**src/rtl/coin_pkg.sv**
```systemverilog
// Shared constants and helpers for the coin input conditioner: coin widths,
// button count and the button-index to coin-value mapping.
package coin_pkg;

  localparam int unsigned COIN_W    = 3;
  localparam int unsigned NUM_COINS = 4;
  localparam int unsigned IDX_W     = 2;

  typedef logic [COIN_W-1:0] coin_t;
  typedef logic [IDX_W-1:0]  coin_idx_t;

  localparam coin_t COIN_V0 = 3'd1;
  localparam coin_t COIN_V1 = 3'd2;
  localparam coin_t COIN_V2 = 3'd3;
  localparam coin_t COIN_V3 = 3'd5;

  // Arbiter decision for one cycle: which pending button is moved into the buffer.
  typedef struct packed {
    logic      push;
    coin_idx_t idx;
  } coin_grant_t;

  function automatic coin_t coin_value_of(input coin_idx_t idx);
    coin_t val;
    case (idx)
      2'd0:    val = COIN_V0;
      2'd1:    val = COIN_V1;
      2'd2:    val = COIN_V2;
      default: val = COIN_V3;
    endcase
    return val;
  endfunction

endpackage

```
**src/rtl/coin_debounce.sv**
```systemverilog
// One button: two-flop synchroniser, consecutive-sample debounce counter and
// stable level; press_c flags the stable 1->0 transition on the edge it happens.
module coin_debounce
  import coin_pkg::*;
#(
  parameter int unsigned DEBOUNCE_CYCLES = 50000,
  parameter int unsigned CNT_W           = 16
) (
  input  logic clk,
  input  logic reset,
  input  logic button_n,
  output logic press_c
);

  localparam logic [CNT_W-1:0] CNT_LAST = CNT_W'(DEBOUNCE_CYCLES - 1);

  logic             sync1;
  logic             sync2;
  logic             stable;
  logic [CNT_W-1:0] cnt;

  always_ff @(posedge clk) begin
    if (reset) begin
      sync1  <= 1'b1;
      sync2  <= 1'b1;
      stable <= 1'b1;
      cnt    <= '0;
    end else begin
      sync1 <= button_n;
      sync2 <= sync1;
      // Any sample that agrees with the stable level restarts qualification.
      if (sync2 == stable) begin
        cnt <= '0;
      end else if (cnt == CNT_LAST) begin
        stable <= sync2;
        cnt    <= '0;
      end else begin
        cnt <= cnt + CNT_W'(1);
      end
    end
  end

  assign press_c = stable && !sync2 && (cnt == CNT_LAST);

endmodule

```
**src/rtl/coin_input_conditioner.sv**
```systemverilog
// Turns four raw active-low coin buttons into a valid/ready stream of coin tokens.
// Build option COIN_QUEUE_EN: FIFO_DEPTH-entry token FIFO; otherwise a single output register.
module coin_input_conditioner
  import coin_pkg::*;
#(
  parameter int unsigned DEBOUNCE_CYCLES = 50000,
  parameter int unsigned CNT_W           = 16,
  parameter int unsigned FIFO_DEPTH      = 4
) (
  input  logic                 clk,
  input  logic                 reset,
  input  logic [NUM_COINS-1:0] button_n,
  output logic                 coin_valid,
  output logic [COIN_W-1:0]    coin_value,
  input  logic                 coin_ready,
  output logic                 coin_drop
);

  if (DEBOUNCE_CYCLES < 2 || (DEBOUNCE_CYCLES >> CNT_W) != 0 || FIFO_DEPTH == 0) begin : g_param_err
    $error("coin_input_conditioner: illegal DEBOUNCE_CYCLES/CNT_W/FIFO_DEPTH");
  end

  logic [NUM_COINS-1:0] press_c;
  logic [NUM_COINS-1:0] pending;
  logic [NUM_COINS-1:0] clear_c;
  coin_grant_t          grant_c;
  coin_t                push_value_c;
  logic                 pop_c;
  logic                 full_c;

  for (genvar gi = 0; gi < NUM_COINS; gi++) begin : g_deb
    coin_debounce #(
      .DEBOUNCE_CYCLES(DEBOUNCE_CYCLES),
      .CNT_W          (CNT_W)
    ) u_deb (
      .clk     (clk),
      .reset   (reset),
      .button_n(button_n[gi]),
      .press_c (press_c[gi])
    );
  end

  // Lowest-index pending button wins; a pop in the same cycle frees a full buffer.
  always_comb begin
    logic found;
    found        = 1'b0;
    grant_c      = '0;
    clear_c      = '0;
    pop_c        = coin_valid && coin_ready;
    for (int i = 0; i < int'(NUM_COINS); i++) begin
      if (pending[i] && !found) begin
        found       = 1'b1;
        grant_c.idx = IDX_W'(i);
      end
    end
    grant_c.push = found && (!full_c || pop_c);
    if (grant_c.push) begin
      clear_c[grant_c.idx] = 1'b1;
    end
    push_value_c = coin_value_of(grant_c.idx);
  end

  // A press on a bit that is still pending (and not leaving this cycle) is lost.
  always_ff @(posedge clk) begin
    if (reset) begin
      pending   <= '0;
      coin_drop <= 1'b0;
    end else begin
      pending   <= (pending & ~clear_c) | press_c;
      coin_drop <= |(press_c & pending & ~clear_c);
    end
  end

`ifdef COIN_QUEUE_EN

  if (FIFO_DEPTH < 2 || (FIFO_DEPTH & (FIFO_DEPTH - 1)) != 0) begin : g_depth_err
    $error("coin_input_conditioner: FIFO_DEPTH must be a power of two >= 2");
  end

  localparam int unsigned PTR_W = $clog2(FIFO_DEPTH);

  coin_t          mem [FIFO_DEPTH];
  logic [PTR_W:0] wr_ptr;
  logic [PTR_W:0] rd_ptr;

  assign full_c = (wr_ptr[PTR_W] != rd_ptr[PTR_W]) &&
                  (wr_ptr[PTR_W-1:0] == rd_ptr[PTR_W-1:0]);

  always_ff @(posedge clk) begin
    if (reset) begin
      wr_ptr <= '0;
      rd_ptr <= '0;
      for (int i = 0; i < int'(FIFO_DEPTH); i++) begin
        mem[i] <= '0;
      end
    end else begin
      if (grant_c.push) begin
        mem[wr_ptr[PTR_W-1:0]] <= push_value_c;
        wr_ptr                 <= wr_ptr + (PTR_W+1)'(1);
      end
      if (pop_c) begin
        rd_ptr <= rd_ptr + (PTR_W+1)'(1);
      end
    end
  end

  assign coin_valid = (wr_ptr != rd_ptr);
  assign coin_value = mem[rd_ptr[PTR_W-1:0]];

`else

  logic  valid_q;
  coin_t value_q;

  assign full_c = valid_q;

  // Single output slot; the value only changes when a new token is loaded.
  always_ff @(posedge clk) begin
    if (reset) begin
      valid_q <= 1'b0;
      value_q <= '0;
    end else if (grant_c.push) begin
      valid_q <= 1'b1;
      value_q <= push_value_c;
    end else if (pop_c) begin
      valid_q <= 1'b0;
    end
  end

  assign coin_valid = valid_q;
  assign coin_value = value_q;

`endif

endmodule

```
**config.mk**
```make
export PLATFORM = asap7
export DESIGN_NAME = coin_input_conditioner
export DESIGN_NICKNAME = d
export VERILOG_FILES = /design/src/rtl/coin_pkg.sv /design/src/rtl/coin_debounce.sv /design/src/rtl/coin_input_conditioner.sv
export SDC_FILE = /design/constraint.sdc
export NUM_CORES = 1
export LEC_CHECK = 0
export ABC_AREA = 1
export BUFFER_PORTS_ARGS = -buffer_cell BUFx2_ASAP7_75t_R
export CORE_MARGIN = 1
export CORE_UTILIZATION = 40
export CORNER = WC
export DETAILED_ROUTE_END_ITERATION = 10
export GPL_ROUTABILITY_DRIVEN = 0
export HOLD_SLACK_MARGIN = 3.0
export PLACE_DENSITY_LB_ADDON = 0.1
export SLEW_MARGIN = 10
export SYNTH_ARGS = -nofsm -noshare
export SYNTH_HDL_FRONTEND = slang
export SYNTH_SLANG_ARGS = --single-unit
```
**constraint.sdc**
```tcl
# times in ps, capacitances in fF
create_clock -name clk -period 440 [get_ports clk]
set_input_delay 44 -clock clk [delete_from_list [all_inputs] [get_ports clk]]
set_output_delay 44 -clock clk [all_outputs]
set_load 1 [all_outputs]
```
==> Word-level counts from Yosys, hierarchy flattened <==
Cells that the tools add are included.
{ "totals": {"input_bits": 7, "ram_bits": 0, "mem_bits_ro": 0, "n_memories": 0, "latchBits": 0, "out_inout_bits": 5, "regBits": 85, "wordCells": 92} }
{ "classes": {"magnitude_cmp": 2, "shifts": 0, "n_reduce_logical": 34, "n_div": 0, "eq_ne": 10, "mul": 0, "addsub": 4, "muxes": 13, "n_bitwise": 9} }
{ "op_table": {"columns": ["op", "n"], "rows": [
  ["16-bit by 1-bit adder with 16-bit output (second input constant)", 4],
  ["16-bit equality test (second input constant)", 4],
  ["1-bit logical AND", 14],
  ["4-bit AND", 3],
  ["3-bit OR reduction", 4],
  ["3-bit case mux with 3 select lines", 1],
  ["1-bit zero test", 8],
  ["1-bit two-way mux", 8],
  ["2-bit AND reduction", 4],
  ["1-bit equality test", 4],
  ["2-bit two-way mux", 2],
  ["4-bit two-way mux", 1],
  ["1-bit NOT", 4],
  ["4-bit NOT", 1],
  ["4-bit OR", 1],
  ["4-bit OR reduction", 1],
  ["2-bit by 3-bit < comparator with 1-bit output (second input constant)", 1],
  ["1-bit demux with 2-bit select", 1],
  ["2-bit by 1-bit equality test with 1-bit output (second input constant)", 1],
  ["2-bit equality test (second input constant)", 1],
  ["2-bit by 1-bit greater-or-equal comparator with 1-bit output (second input constant)", 1],
  ["2-bit zero test", 1],
  ["2-bit nonzero test", 1],
  ["1-bit logical OR", 1]
]} }

==> Longest topological paths before layout <==
Gate-level depths: netlist of the first run.
{ "logic_depth": {"ltp_word": 18, "ltp_mapped": 9} }

==> Hierarchy <==
A second synthesis of the first run with hierarchy kept.
{ "hier_totals": {"cells_unflattened": 567, "hier_area_um2": 77.376} }
{ "modules_own_cells": {"columns": ["module", "cells_each", "seq_area_each_um2", "area_each_um2", "n_inst"], "rows": [
  ["coin_debounce", 129, 5.540, 17.700, 4],
  ["coin_input_conditioner", 51, 2.624, 6.576, 1]
]} }

==> Least setup slack after synthesis of the first run <==
No wires, ideal clock.
{ "synth_timing": {"path_type": "reg2reg", "startpoint": "reg g_deb[3].u_deb.cnt[5]", "endpoint": "reg g_deb[3].u_deb.cnt[14]", "arrival_ps": 348.1, "path_stages_with_launch": 8, "synth_period_minus_slack_ps": 377.5, "setup_slack_ps": 62.5, "path_cell_list": "DFFHQNx1 NOR2x1 NAND2x1 NOR3x1 NAND3x1 NOR3x1 XOR2x2 NOR2x2"} }
{ "synth_between": {"elab_chain_cells": 2} }
{ "synth_rtl": {"columns": ["element", "line_no", "source"], "rows": [
  ["start, declared", "coin_debounce.sv:20", "logic [CNT_W-1:0] cnt;"],
  ["start signal, assigned", "coin_debounce.sv:38", "cnt <= cnt + CNT_W'(1);"],
  ["parallel branches: the longest is 2 deep, another holds 16-bit by 1-bit adder with 16-bit output", null, null]
]} }
Several ways; the timed one is not identified.
A chain may end at the register's enable or synchronous reset.

==> Worst setup path after layout of the first run <==
{ "layout_timing": {"startpoint": "reg g_deb[3].u_deb.cnt[0]", "endpoint": "reg g_deb[3].u_deb.cnt[15]"} }
Same word-level chain as after synthesis.

==> flow_summary.ini, run 1 <==
[synthesis]
yosys.area.top_type_share_pct = 40.7
yosysWarnings = 1
synth_largest_area_cell = DFFHQNx1_ASAP7_75t_R
synth_async_sr_flop_share_pct = 0
synthDistinctLibCells = 31
netlist_area_um2 = 60.9
predominant_post_synthesis_flop_cell = DFFHQNx1_ASAP7_75t_R
ys_seq_area_share_pct = 40.7
ys_ff_latch = 85
top_cells_by_area_synth = DFFHQNx1_ASAP7_75t_R (41%), NAND2x1_ASAP7_75t_R (8.6%), AND3x1_ASAP7_75t_R (6.0%), NOR2x1_ASAP7_75t_R (5.6%), INVx1_ASAP7_75t_R (4.9%)
synth_area_per_cell_um2 = 0.130
syn_inst = 468
synth.net_count = 475

[detailed_routing]
detailroute.via_count = 3430
wl_m2_um = 378
drt_pass1_iterations = 2
postRouteWirelength_um = 786
detailroute.wirelength.m3_um = 360
remaining_design_rule_violation_count = 0
route.detailed.vias_per_inst = 5.77
final_antenna_net_count = 0
routed-wl-m4_um = 27
drt-initial-drc-count = 28
routed_wire_length_per_instance_um = 1.32

[die]
die-width_um = 14.3
ioPinCount = 12
placement_rows = 45
die_height_um = 14.3
initial_utilization_pct = 40.7
dieArea_um2 = 206
placeableCoreArea_um2 = 150

[timing]
grt_setup_unrepaired = no
finalHoldWorstSlack_ps = 10.0
fmax_mhz = 2420
worst_slack_ps = 26.2
worst-slew-pin-transition_ps = 95.9
drv_slew = 0
layout_worst_path_cycle_share_pct = 94.0
report.final.setup_viol = 0
setup_tns_ps = 0
finClkSkew_ps = 6.60
period_needed_ps = 414
hold_viol = 0
tightest_slew_margin_relative_to_the_limit_pct = 70.0

[clock_tree]
ctsResizeCount = 0
cts.htree.levels = 3
cts.root.buffer_cell = BUFx4_ASAP7_75t_R
number_of_buffers_between_clock_root_and_the_deepest_sink = 2
tritoncts_clock_tree = done
cts-buffers-inserted = 9
numClockSinks = 85
clkLatencyLatePin_ps = 94
worst_setup_hold_path_clk_slew_ps = 37

[final_layout]
final-instance-count-excl-fill = 594
diodes = 0
final_cell_mix = DFFHQNx1_ASAP7_75t_R (85), INVx1_ASAP7_75t_R (68), NAND2x1_ASAP7_75t_R (60)
areaGrowthSynthToFinish_pct = 9.00
final_common_cell = DFFHQNx1_ASAP7_75t_R
post-route-cell-area_um2 = 66.4
proportion_of_layout_cells_with_a_drive_suffix_above_1_pct = 24.2
finalNetCount = 507

[pwr]
peakVddDrop_v = 0.00159
switchingPower_w = 0.0000618
netSwitchingFraction_pct = 21.0
pwr_density_cell_mw_per_mm2 = 4440
power.share.combinational_pct = 2.5
share_seq_of_total_power_pct = 61.4
p_leak_nw = 759
clockPowerShare_pct = 36.1
p_int_w = 0.000232

[setup_path]
setup.worst_path.class = reg2reg
worst_ep_required_time_ps = 511
critical_path_peak_fanout = 14
type_of_element_capturing_the_critical_path = register
worstPathArrival_ps = 485
worst_setup_path_start_kind = register

[global_routing]
first_global_vias = 3320
grt_first_pass_wirelength_um = 1390
grt_start_max_net_pins = 15
gr-total-overflow = 0
global_route.usage.total_pct = 5.09

[placed_design]
placed_cell_area_um2 = 64.2
post-place-ws_ps = 28.4
dpl.cell_count = 571
portBuffers = 11
dp_hpwl_um = 587

[run_status]
outcome = finished clean

[run]
max_cap_viol_count = 0

[min_path]
min_path_type = in2reg
## worst max-delay path, cell delays in order (launching register included)
cell and delay, ps:
DFFHQNx1_ASAP7_75t_R 105, NOR2x2_ASAP7_75t_R 36, NAND2x2_ASAP7_75t_R 50, NOR2x2_ASAP7_75t_R 36, AND2x2_ASAP7_75t_R 42, NOR2x2_ASAP7_75t_R 42, INVx1_ASAP7_75t_R 50, AOI21x1_ASAP7_75t_R 27
## metrics by stage
step | total power (W) | util (%)
detailed placement | 0.000195 | 42.9
CTS | 0.000298 | 44.2
global placement | 0.000195 | 42.9
floorplan | 0.000194 | -
finish | 0.000295 | 44.4
global route | 0.000303 | 44.4
## sequential cells by signal, summed over array words and instances, names as in the netlist
signal and count:
g_deb.u_deb.cnt 64, coin_value 3, pending 4, g_deb.u_deb.sync2 4
coin_valid 1, coin_drop 1, g_deb.u_deb.sync1 4, g_deb.u_deb.stable 4
## path summary, 6_finish.rpt
path / slack (ps) / endpoint / cells after the start / start
worst max-delay path: 26 / g_deb[3].u_deb.cnt[15]$_SDFF_PP0_ / 7 / g_deb[3].u_deb.cnt[0]$_SDFF_PP0_
worst min register to register: 63 / g_deb[3].u_deb.sync2$_SDFF_PP1_ / 1 / g_deb[3].u_deb.sync1$_SDFF_PP1_
worst min-delay path: 10 / g_deb[1].u_deb.sync1$_SDFF_PP1_ / 3 / button_n[1]
worst max register to register: 26 / g_deb[3].u_deb.cnt[15]$_SDFF_PP0_ / 7 / g_deb[3].u_deb.cnt[0]$_SDFF_PP0_
## final cells by class
type                       instances  area (µm²)
sequential                        85        24.8
tap                               90        2.62
inverter                          74        3.32
multi-input combinational        302        32.0
timing repair buffer              28        2.07
fill                             763        83.2
clock buffer                      15        1.62
## logic make-up after synthesis
kind of cell / count (synthesis) / synth area share [%]
AOI/OAI and AO/OA: 60 / 10.7
buffers and inverters: 81 / 6.82
xor gates and xnor gates: 7 / 1.84
and+or+nand+nor: 235 / 39.9
DFF: 85 / 40.7
## metal layers
metal  global-route usage, %  vias to the layer above  part of all wire [%]
M1                         -                     1536                     -
M2                      12.1                     1822                    48
M3                      9.18                       55                    46
M4                      1.50                       17                   3.4
M5                      2.18                        0                   2.5
M6                         0                        0                     0
M7                         0                        -                     0
## power by group through the flow
stage	clock network [W]	registers [W]	logic, W
after floorplan	0	0.000188	0.00000544
final	0.000107	0.000181	0.00000729
after CTS	0.000110	0.000181	0.00000694
after global placement	0	0.000188	0.00000642
after detailed placement	0	0.000188	0.00000646
after global routing	0.000115	0.000181	0.00000775
## repair_timing
action,4_1_cts,5_1_grt
setup endpoints to repair,0,0
hold buffers,4,4
hold endpoints to repair,4,4
setup buffers,0,0
## cells in the mapped netlist, types with 3 or more instances
library cell / count
NAND2x2_ASAP7_75t_R: 3
OAI21x1_ASAP7_75t_R: 16
NOR2x1_ASAP7_75t_R: 39
OA21x2_ASAP7_75t_R: 6
INVx1_ASAP7_75t_R: 68
NAND3x2_ASAP7_75t_R: 3
XOR2x2_ASAP7_75t_R: 4
XNOR2x2_ASAP7_75t_R: 3
OR2x2_ASAP7_75t_R: 10
INVx2_ASAP7_75t_R: 6
NOR3x1_ASAP7_75t_R: 8
AO21x1_ASAP7_75t_R: 16
OR3x1_ASAP7_75t_R: 8
AND3x1_ASAP7_75t_R: 42
NOR2x2_ASAP7_75t_R: 11
NAND2x1_ASAP7_75t_R: 60
AND2x2_ASAP7_75t_R: 27
DFFHQNx1_ASAP7_75t_R: 85
BUFx6f_ASAP7_75t_R: 3
NOR3x2_ASAP7_75t_R: 3
AOI21x1_ASAP7_75t_R: 20
NAND3x1_ASAP7_75t_R: 14
No activity file was read; power rests on OpenSTA's default activity.
==> run 2: changes to the inputs <==
Settings changed: ABC_AREA 1 to unset.
Clock period 440 ps to 420 ps, I/O delays scaled along.
==> run 2 against run 1 <==
Effect of this change: flip-flop and latch count did not move; sequential share of layout area rose by 1.3 points; clock power rose by 27%.
==> flow_summary.ini, run 2 <==
[setup_path]
setup.worst_path.class = reg2reg
worstRegToRegCells = 5
worstPathArrival_ps = 511
critical-path-top-cell-by-count = OR4x1_ASAP7_75t_R
type_of_element_capturing_the_critical_path = register
startpoint_of_the_worst_register_to_register_path = g_deb[2].u_deb.cnt[1]$_SDFF_PP0_
r2r-end = g_deb[2].u_deb.cnt[11]$_SDFF_PP0_
ff2ff_setup_slack_ps = 2
crit_path_top_delay_cell = OR5x1_ASAP7_75t_R
critical_path_peak_fanout = 16
worst_setup_path_start_kind = register
worst_ep_required_time_ps = 512
slowest_delay_ps = 90
timing.critical_path.cells = OR4x1, OR4x1, OR5x1, AND3x4, AND2x2

[global_routing]
gr-total-overflow = 0
grt_first_pass_wirelength_um = 1370
grt_start_max_net_pins = 17
global_route.usage.total_pct = 5.87
first_global_vias = 3284

[clock_tree]
number_of_buffers_between_clock_root_and_the_deepest_sink = 2
worst_setup_hold_path_clk_slew_ps = 40
clkLatencyLatePin_ps = 95
cts.root.buffer_cell = BUFx4_ASAP7_75t_R
tritoncts_clock_tree = done
numClockSinks = 85
cts.htree.levels = 3
cts-buffers-inserted = 9

[detailed_routing]
routed_wire_length_per_instance_um = 1.40
drt_pass1_iterations = 2
postRouteWirelength_um = 807
wl_m2_um = 381
route.detailed.vias_per_inst = 5.99
top_layer = M5
remaining_design_rule_violation_count = 0
detailroute.wirelength.m3_um = 369
final_antenna_net_count = 0
drt-initial-drc-count = 78
detailroute.via_count = 3459
routed-wl-m4_um = 39

[synthesis]
predominant_post_synthesis_flop_cell = DFFHQNx1_ASAP7_75t_R
synthDistinctLibCells = 25
synth_async_sr_flop_share_pct = 0
yosysWarnings = 1
netlist_area_um2 = 52.5
synth_largest_area_cell = DFFHQNx1_ASAP7_75t_R
synth.top_cells.by_count = DFFHQNx1_ASAP7_75t_R (85), AND3x1_ASAP7_75t_R (51), NAND2x1_ASAP7_75t_R (51)
synth_area_per_cell_um2 = 0.136
most_frequent_cell_after_synthesis = DFFHQNx1_ASAP7_75t_R
top_cells_by_area_synth = DFFHQNx1_ASAP7_75t_R (47%), AND3x1_ASAP7_75t_R (8.5%), NAND2x1_ASAP7_75t_R (8.5%), OR4x1_ASAP7_75t_R (4.9%), OR3x1_ASAP7_75t_R (4.5%)
syn_inst = 387
ys_ff_latch = 85
synth.net_count = 394
yosys.area.top_type_share_pct = 47.2
ys_seq_area_share_pct = 47.2

[final_layout]
num-fill-cells = 658
largest_register_ffs = 64
finalNetCount = 495
areaGrowthSynthToFinish_pct = 22.1
post-route-util_pct = 49.6
proportion_of_layout_cells_with_a_drive_suffix_above_1_pct = 37.9
final_cell_mix = BUFx2_ASAP7_75t_R (91), DFFHQNx1_ASAP7_75t_R (85), NAND2x1_ASAP7_75t_R (51)
diodes = 0
final_common_cell = BUFx2_ASAP7_75t_R
largest_register = g_deb.u_deb.cnt

[die]
ioPinCount = 12
initial_utilization_pct = 40.6
placement_rows = 42
die_height_um = 13.5
die-width_um = 13.5
placeableCoreArea_um2 = 129
dieArea_um2 = 181

[timing]
hold_viol = 0
layout_worst_path_cycle_share_pct = 99.6
drv_slew = 0
finalHoldWorstSlack_ps = 14.4
worst-slew-pin-transition_ps = 133
finClkSkew_ps = 6.54
setup_tns_ps = 0
report.final.setup_viol = 0
fmax_mhz = 2390
period_needed_ps = 418
tightest_slew_margin_relative_to_the_limit_pct = 58.4
grt_setup_unrepaired = yes

[run]
max_cap_viol_count = 0

[min_path]
hold_path_start = reset
holdPathEnd = g_deb[2].u_deb.sync2$_SDFF_PP1_
holdPathStages = 3
min_path_type = in2reg

[placed_design]
portBuffers = 11
dp_hpwl_um = 556

[pwr]
pwr_density_cell_mw_per_mm2 = 5200
peakVddDrop_v = 0.00195
p_leak_nw = 860

[run_status]
outcome = finished clean
[run 2: final cells by class]
cell class | instances | area (µm²) | share of cell area, %
sequential | 85 | 24.8 | 38.7
inverter | 33 | 1.44 | 2.25
tap | 84 | 2.45 | 3.82
multi-input combinational | 261 | 26.1 | 40.6
clock buffer | 13 | 1.88 | 2.93
timing repair buffer | 98 | 7.25 | 11.3
clock inverter | 3 | 0.248 | 0.387
[run 2: layer usage]
layer	GRT usage, %	up-vias
M3	10.9	71
M4	2.51	15
M2	13.6	1850
M7	0	-
M6	0	0
M1	-	1523
M5	1.79	0
[run 2: stage by stage]
stage	total power, W	setup slack (ps)	instance area (µm²)	cells
2_1_floorplan	0.000203	-58.6	53.0	387
3_3_place_gp	0.000204	-15.8	59.5	530
3_5_place_dp	0.000204	-20.2	59.5	530
4_1_cts	0.000337	-2.86	63.4	567
5_1_grt	0.000343	-10.9	64.1	577
6_report	0.000333	1.88	64.1	577
[run 2: worst max path at each step]
stage	depth (start not counted)	start	to
global placement	5	g_deb[0].u_deb.cnt[3]$_SDFF_PP0_	g_deb[0].u_deb.cnt[15]$_SDFF_PP0_
CTS	5	g_deb[2].u_deb.cnt[3]$_SDFF_PP0_	g_deb[2].u_deb.cnt[11]$_SDFF_PP0_
finish	5	g_deb[2].u_deb.cnt[1]$_SDFF_PP0_	g_deb[2].u_deb.cnt[11]$_SDFF_PP0_
floorplan	5	g_deb[2].u_deb.cnt[0]$_SDFF_PP0_	g_deb[2].u_deb.cnt[15]$_SDFF_PP0_
detailed placement	5	g_deb[0].u_deb.cnt[3]$_SDFF_PP0_	g_deb[0].u_deb.cnt[15]$_SDFF_PP0_
global route	6	g_deb[2].u_deb.cnt[3]$_SDFF_PP0_	g_deb[2].u_deb.cnt[14]$_SDFF_PP0_
[run 2: what timing repair did]
action	CTS	global route
cloned	1	0
hold endpoints to repair	5	0
setup endpoints to repair	43	35
setup buffers	11	10
pin swaps	18	18
hold buffers	9	0
resized for setup	3	2
[run 2: power by group]
part | leakage [nW] | switching (W) | internal [W] | total (W)
registers | 223 | 0.000000550 | 0.000188 | 0.000189
clock network | 39.0 | 0.0000651 | 0.0000706 | 0.000136
logic | 598 | 0.00000408 | 0.00000409 | 0.00000877
[run 2: cells by family after synthesis]
group                     share of synthesized area, %
xor gates and xnor gates                          4.89
and+or+nand+nor                                   37.4
buffers and inverters                             4.19
DFF                                               47.2
AOI/OAI and AO/OA                                 6.28
[run 2: critical path, delay by kind of cell (launching register included)]
family / cells / cell delay (ps)
and+or+nand+nor: 5 / 327
DFF: 1 / 86
==> run 3: changes to the inputs <==
Settings changed: BUFFER_PORTS_ARGS -buffer_cell BUFx2_ASAP7_75t_R to -buffer_cell BUFx3_ASAP7_75t_R, GPL_TIMING_DRIVEN set to 0.
==> run 3 against run 2 <==
Effect of this change: the run now ends with negative setup slack unresolved; clock skew decreased by 0.53 ps; core utilization decreased by 0.12 points; routed wire length decreased by 0.62%; critical endpoint is now g_deb[2].u_deb.cnt[12]$_SDFF_PP0_; largest power group unchanged.
==> flow_summary.ini, run 3 (synthesis results as in run 2) <==
[run_status]
outcome = complete, but fails checks
violations = negative setup slack

[timing]
layout_worst_path_cycle_share_pct = 105
report.final.setup_viol = 27
tightest_slew_margin_relative_to_the_limit_pct = 51.7
hold_viol = 0
grt_setup_unrepaired = yes
finalHoldWorstSlack_ps = 14.8
drv_slew = 0
period_needed_ps = 440
worst_slack_ps = -20.4
worst-slew-pin-transition_ps = 155
finClkSkew_ps = 6.01
fmax_mhz = 2270

[detailed_routing]
final_antenna_net_count = 0
postRouteWirelength_um = 802
route.detailed.vias_per_inst = 6.02
drt_pass1_iterations = 4
routed_wire_length_per_instance_um = 1.42
detailroute.via_count = 3405
remaining_design_rule_violation_count = 0
drt-initial-drc-count = 50

[placed_design]
dp_hpwl_um = 507
portBuffers = 11
dpl.cell_count = 482
placed_cell_area_um2 = 56.4

[final_layout]
post-route-cell-area_um2 = 63.9
final-instance-count-excl-fill = 566
post-route-util_pct = 49.5
largest_register_ffs = 64
final_common_cell = DFFHQNx1_ASAP7_75t_R
finalNetCount = 484
areaGrowthSynthToFinish_pct = 21.8
diodes = 0
final_cell_mix = DFFHQNx1_ASAP7_75t_R (85), BUFx2_ASAP7_75t_R (65), NAND2x1_ASAP7_75t_R (51)
num-fill-cells = 683
proportion_of_layout_cells_with_a_drive_suffix_above_1_pct = 37.1
largest_register = g_deb.u_deb.cnt

[clock_tree]
cts.root.buffer_cell = BUFx4_ASAP7_75t_R
cts-buffers-inserted = 9
worst_setup_hold_path_clk_slew_ps = 35
number_of_buffers_between_clock_root_and_the_deepest_sink = 2
tritoncts_clock_tree = done
clkLatencyLatePin_ps = 93
numClockSinks = 85
cts.htree.levels = 3

[die]
placeableCoreArea_um2 = 129
die_height_um = 13.5
ioPinCount = 12
dieArea_um2 = 181
placement_rows = 42
die-width_um = 13.5
initial_utilization_pct = 40.6

[setup_path]
type_of_element_capturing_the_critical_path = register
startpoint_of_the_worst_register_to_register_path = g_deb[2].u_deb.cnt[2]$_SDFF_PP0_
worst_setup_path_start_kind = register
r2r-end = g_deb[2].u_deb.cnt[12]$_SDFF_PP0_
worstPathArrival_ps = 531
startpoint = g_deb[2].u_deb.cnt[2]$_SDFF_PP0_
worst_ep_required_time_ps = 511
worstRegToRegCells = 6
crit_end = g_deb[2].u_deb.cnt[12]$_SDFF_PP0_
setup.worst_path.class = reg2reg
ff2ff_setup_slack_ps = -20
critical_path_peak_fanout = 5

[run]
max_cap_viol_count = 0

[global_routing]
first_global_vias = 3181
gr-total-overflow = 0
grt_first_pass_wirelength_um = 1340
grt_start_max_net_pins = 13
global_route.usage.total_pct = 5.66

[pwr]
design_power_total_w = 0.000308
peakVddDrop_v = 0.00196
pwr_density_cell_mw_per_mm2 = 4820
p_leak_nw = 891

[min_path]
min_path_type = in2reg
==> run 3: changes by cell type in the layout (fill, tap and decap cells not counted), sizes merged <==
cell | previous run | this run
AND3 | 56 | 55
INV | 36 | 33
BUF | 111 | 104
==> run 3: layout make-up <==
class,count,area (µm²),area share (%)
multi-input combinational,260,26.2,40.9
tap,84,2.45,3.83
inverter,33,1.44,2.26
sequential,85,24.8,38.8
timing repair buffer,80,6.44,10.1
buffer,8,1.05,1.64
clock buffer,16,1.60,2.51
==> run 3: critical path: stages, from the launching register on <==
cell,delay [ps]
DFFHQNx1_ASAP7_75t_R,86
OR4x2_ASAP7_75t_R,84
OR4x1_ASAP7_75t_R,57
OR5x1_ASAP7_75t_R,93
AND3x4_ASAP7_75t_R,58
BUFx4f_ASAP7_75t_R,35
AND3x1_ASAP7_75t_R,25
==> run 3: how the worst min path moves through the flow <==
stage	start	endpoint	slack, ps	cells past startpoint
2_1_floorplan	reset	coin_value[0]$_SDFFE_PP0P_	57	2
3_3_place_gp	g_deb[0].u_deb.sync1$_SDFF_PP1_	g_deb[0].u_deb.sync2$_SDFF_PP1_	68	1
3_5_place_dp	g_deb[0].u_deb.sync1$_SDFF_PP1_	g_deb[0].u_deb.sync2$_SDFF_PP1_	68	1
4_1_cts	coin_ready	pending[0]$_SDFF_PP0_	11	4
5_1_grt	coin_ready	pending[0]$_SDFF_PP0_	12	4
6_report	coin_ready	pending[0]$_SDFF_PP0_	15	4
==> run 3: timing repair <==
item                                   in CTS  in global routing
setup endpoints to repair                  65                 63
endpoints found under the hold margin       6                  0
pin swaps                                  26                 11
gates resized for setup                    16                  8
gates cloned                                1                  2
setup buffers                              34                 19
hold buffers                               13                  0
==> run 3: stage by stage <==
stage,setup TNS (ps),worst slack (ps)
after floorplan,-1551,-58.6
after global placement,-3028,-82.5
after detailed placement,-3179,-84.0
after CTS,-639,-24.1
after global routing,-851,-32.6
final,-358,-20.4
==> run 3: power by group <==
group	switching, W	internal, W
Sequential	0.000000562	0.000188
Clock	0.0000587	0.0000490
Combinational	0.00000451	0.00000589
==> run 3: routing by layer <==
metal / global-route usage, % / routed length (µm)
M2: 13.2 / 378
M3: 10.6 / 374
M4: 1.49 / 28
M5: 2.51 / 21
M6: 0 / 0
M7: 0 / 0
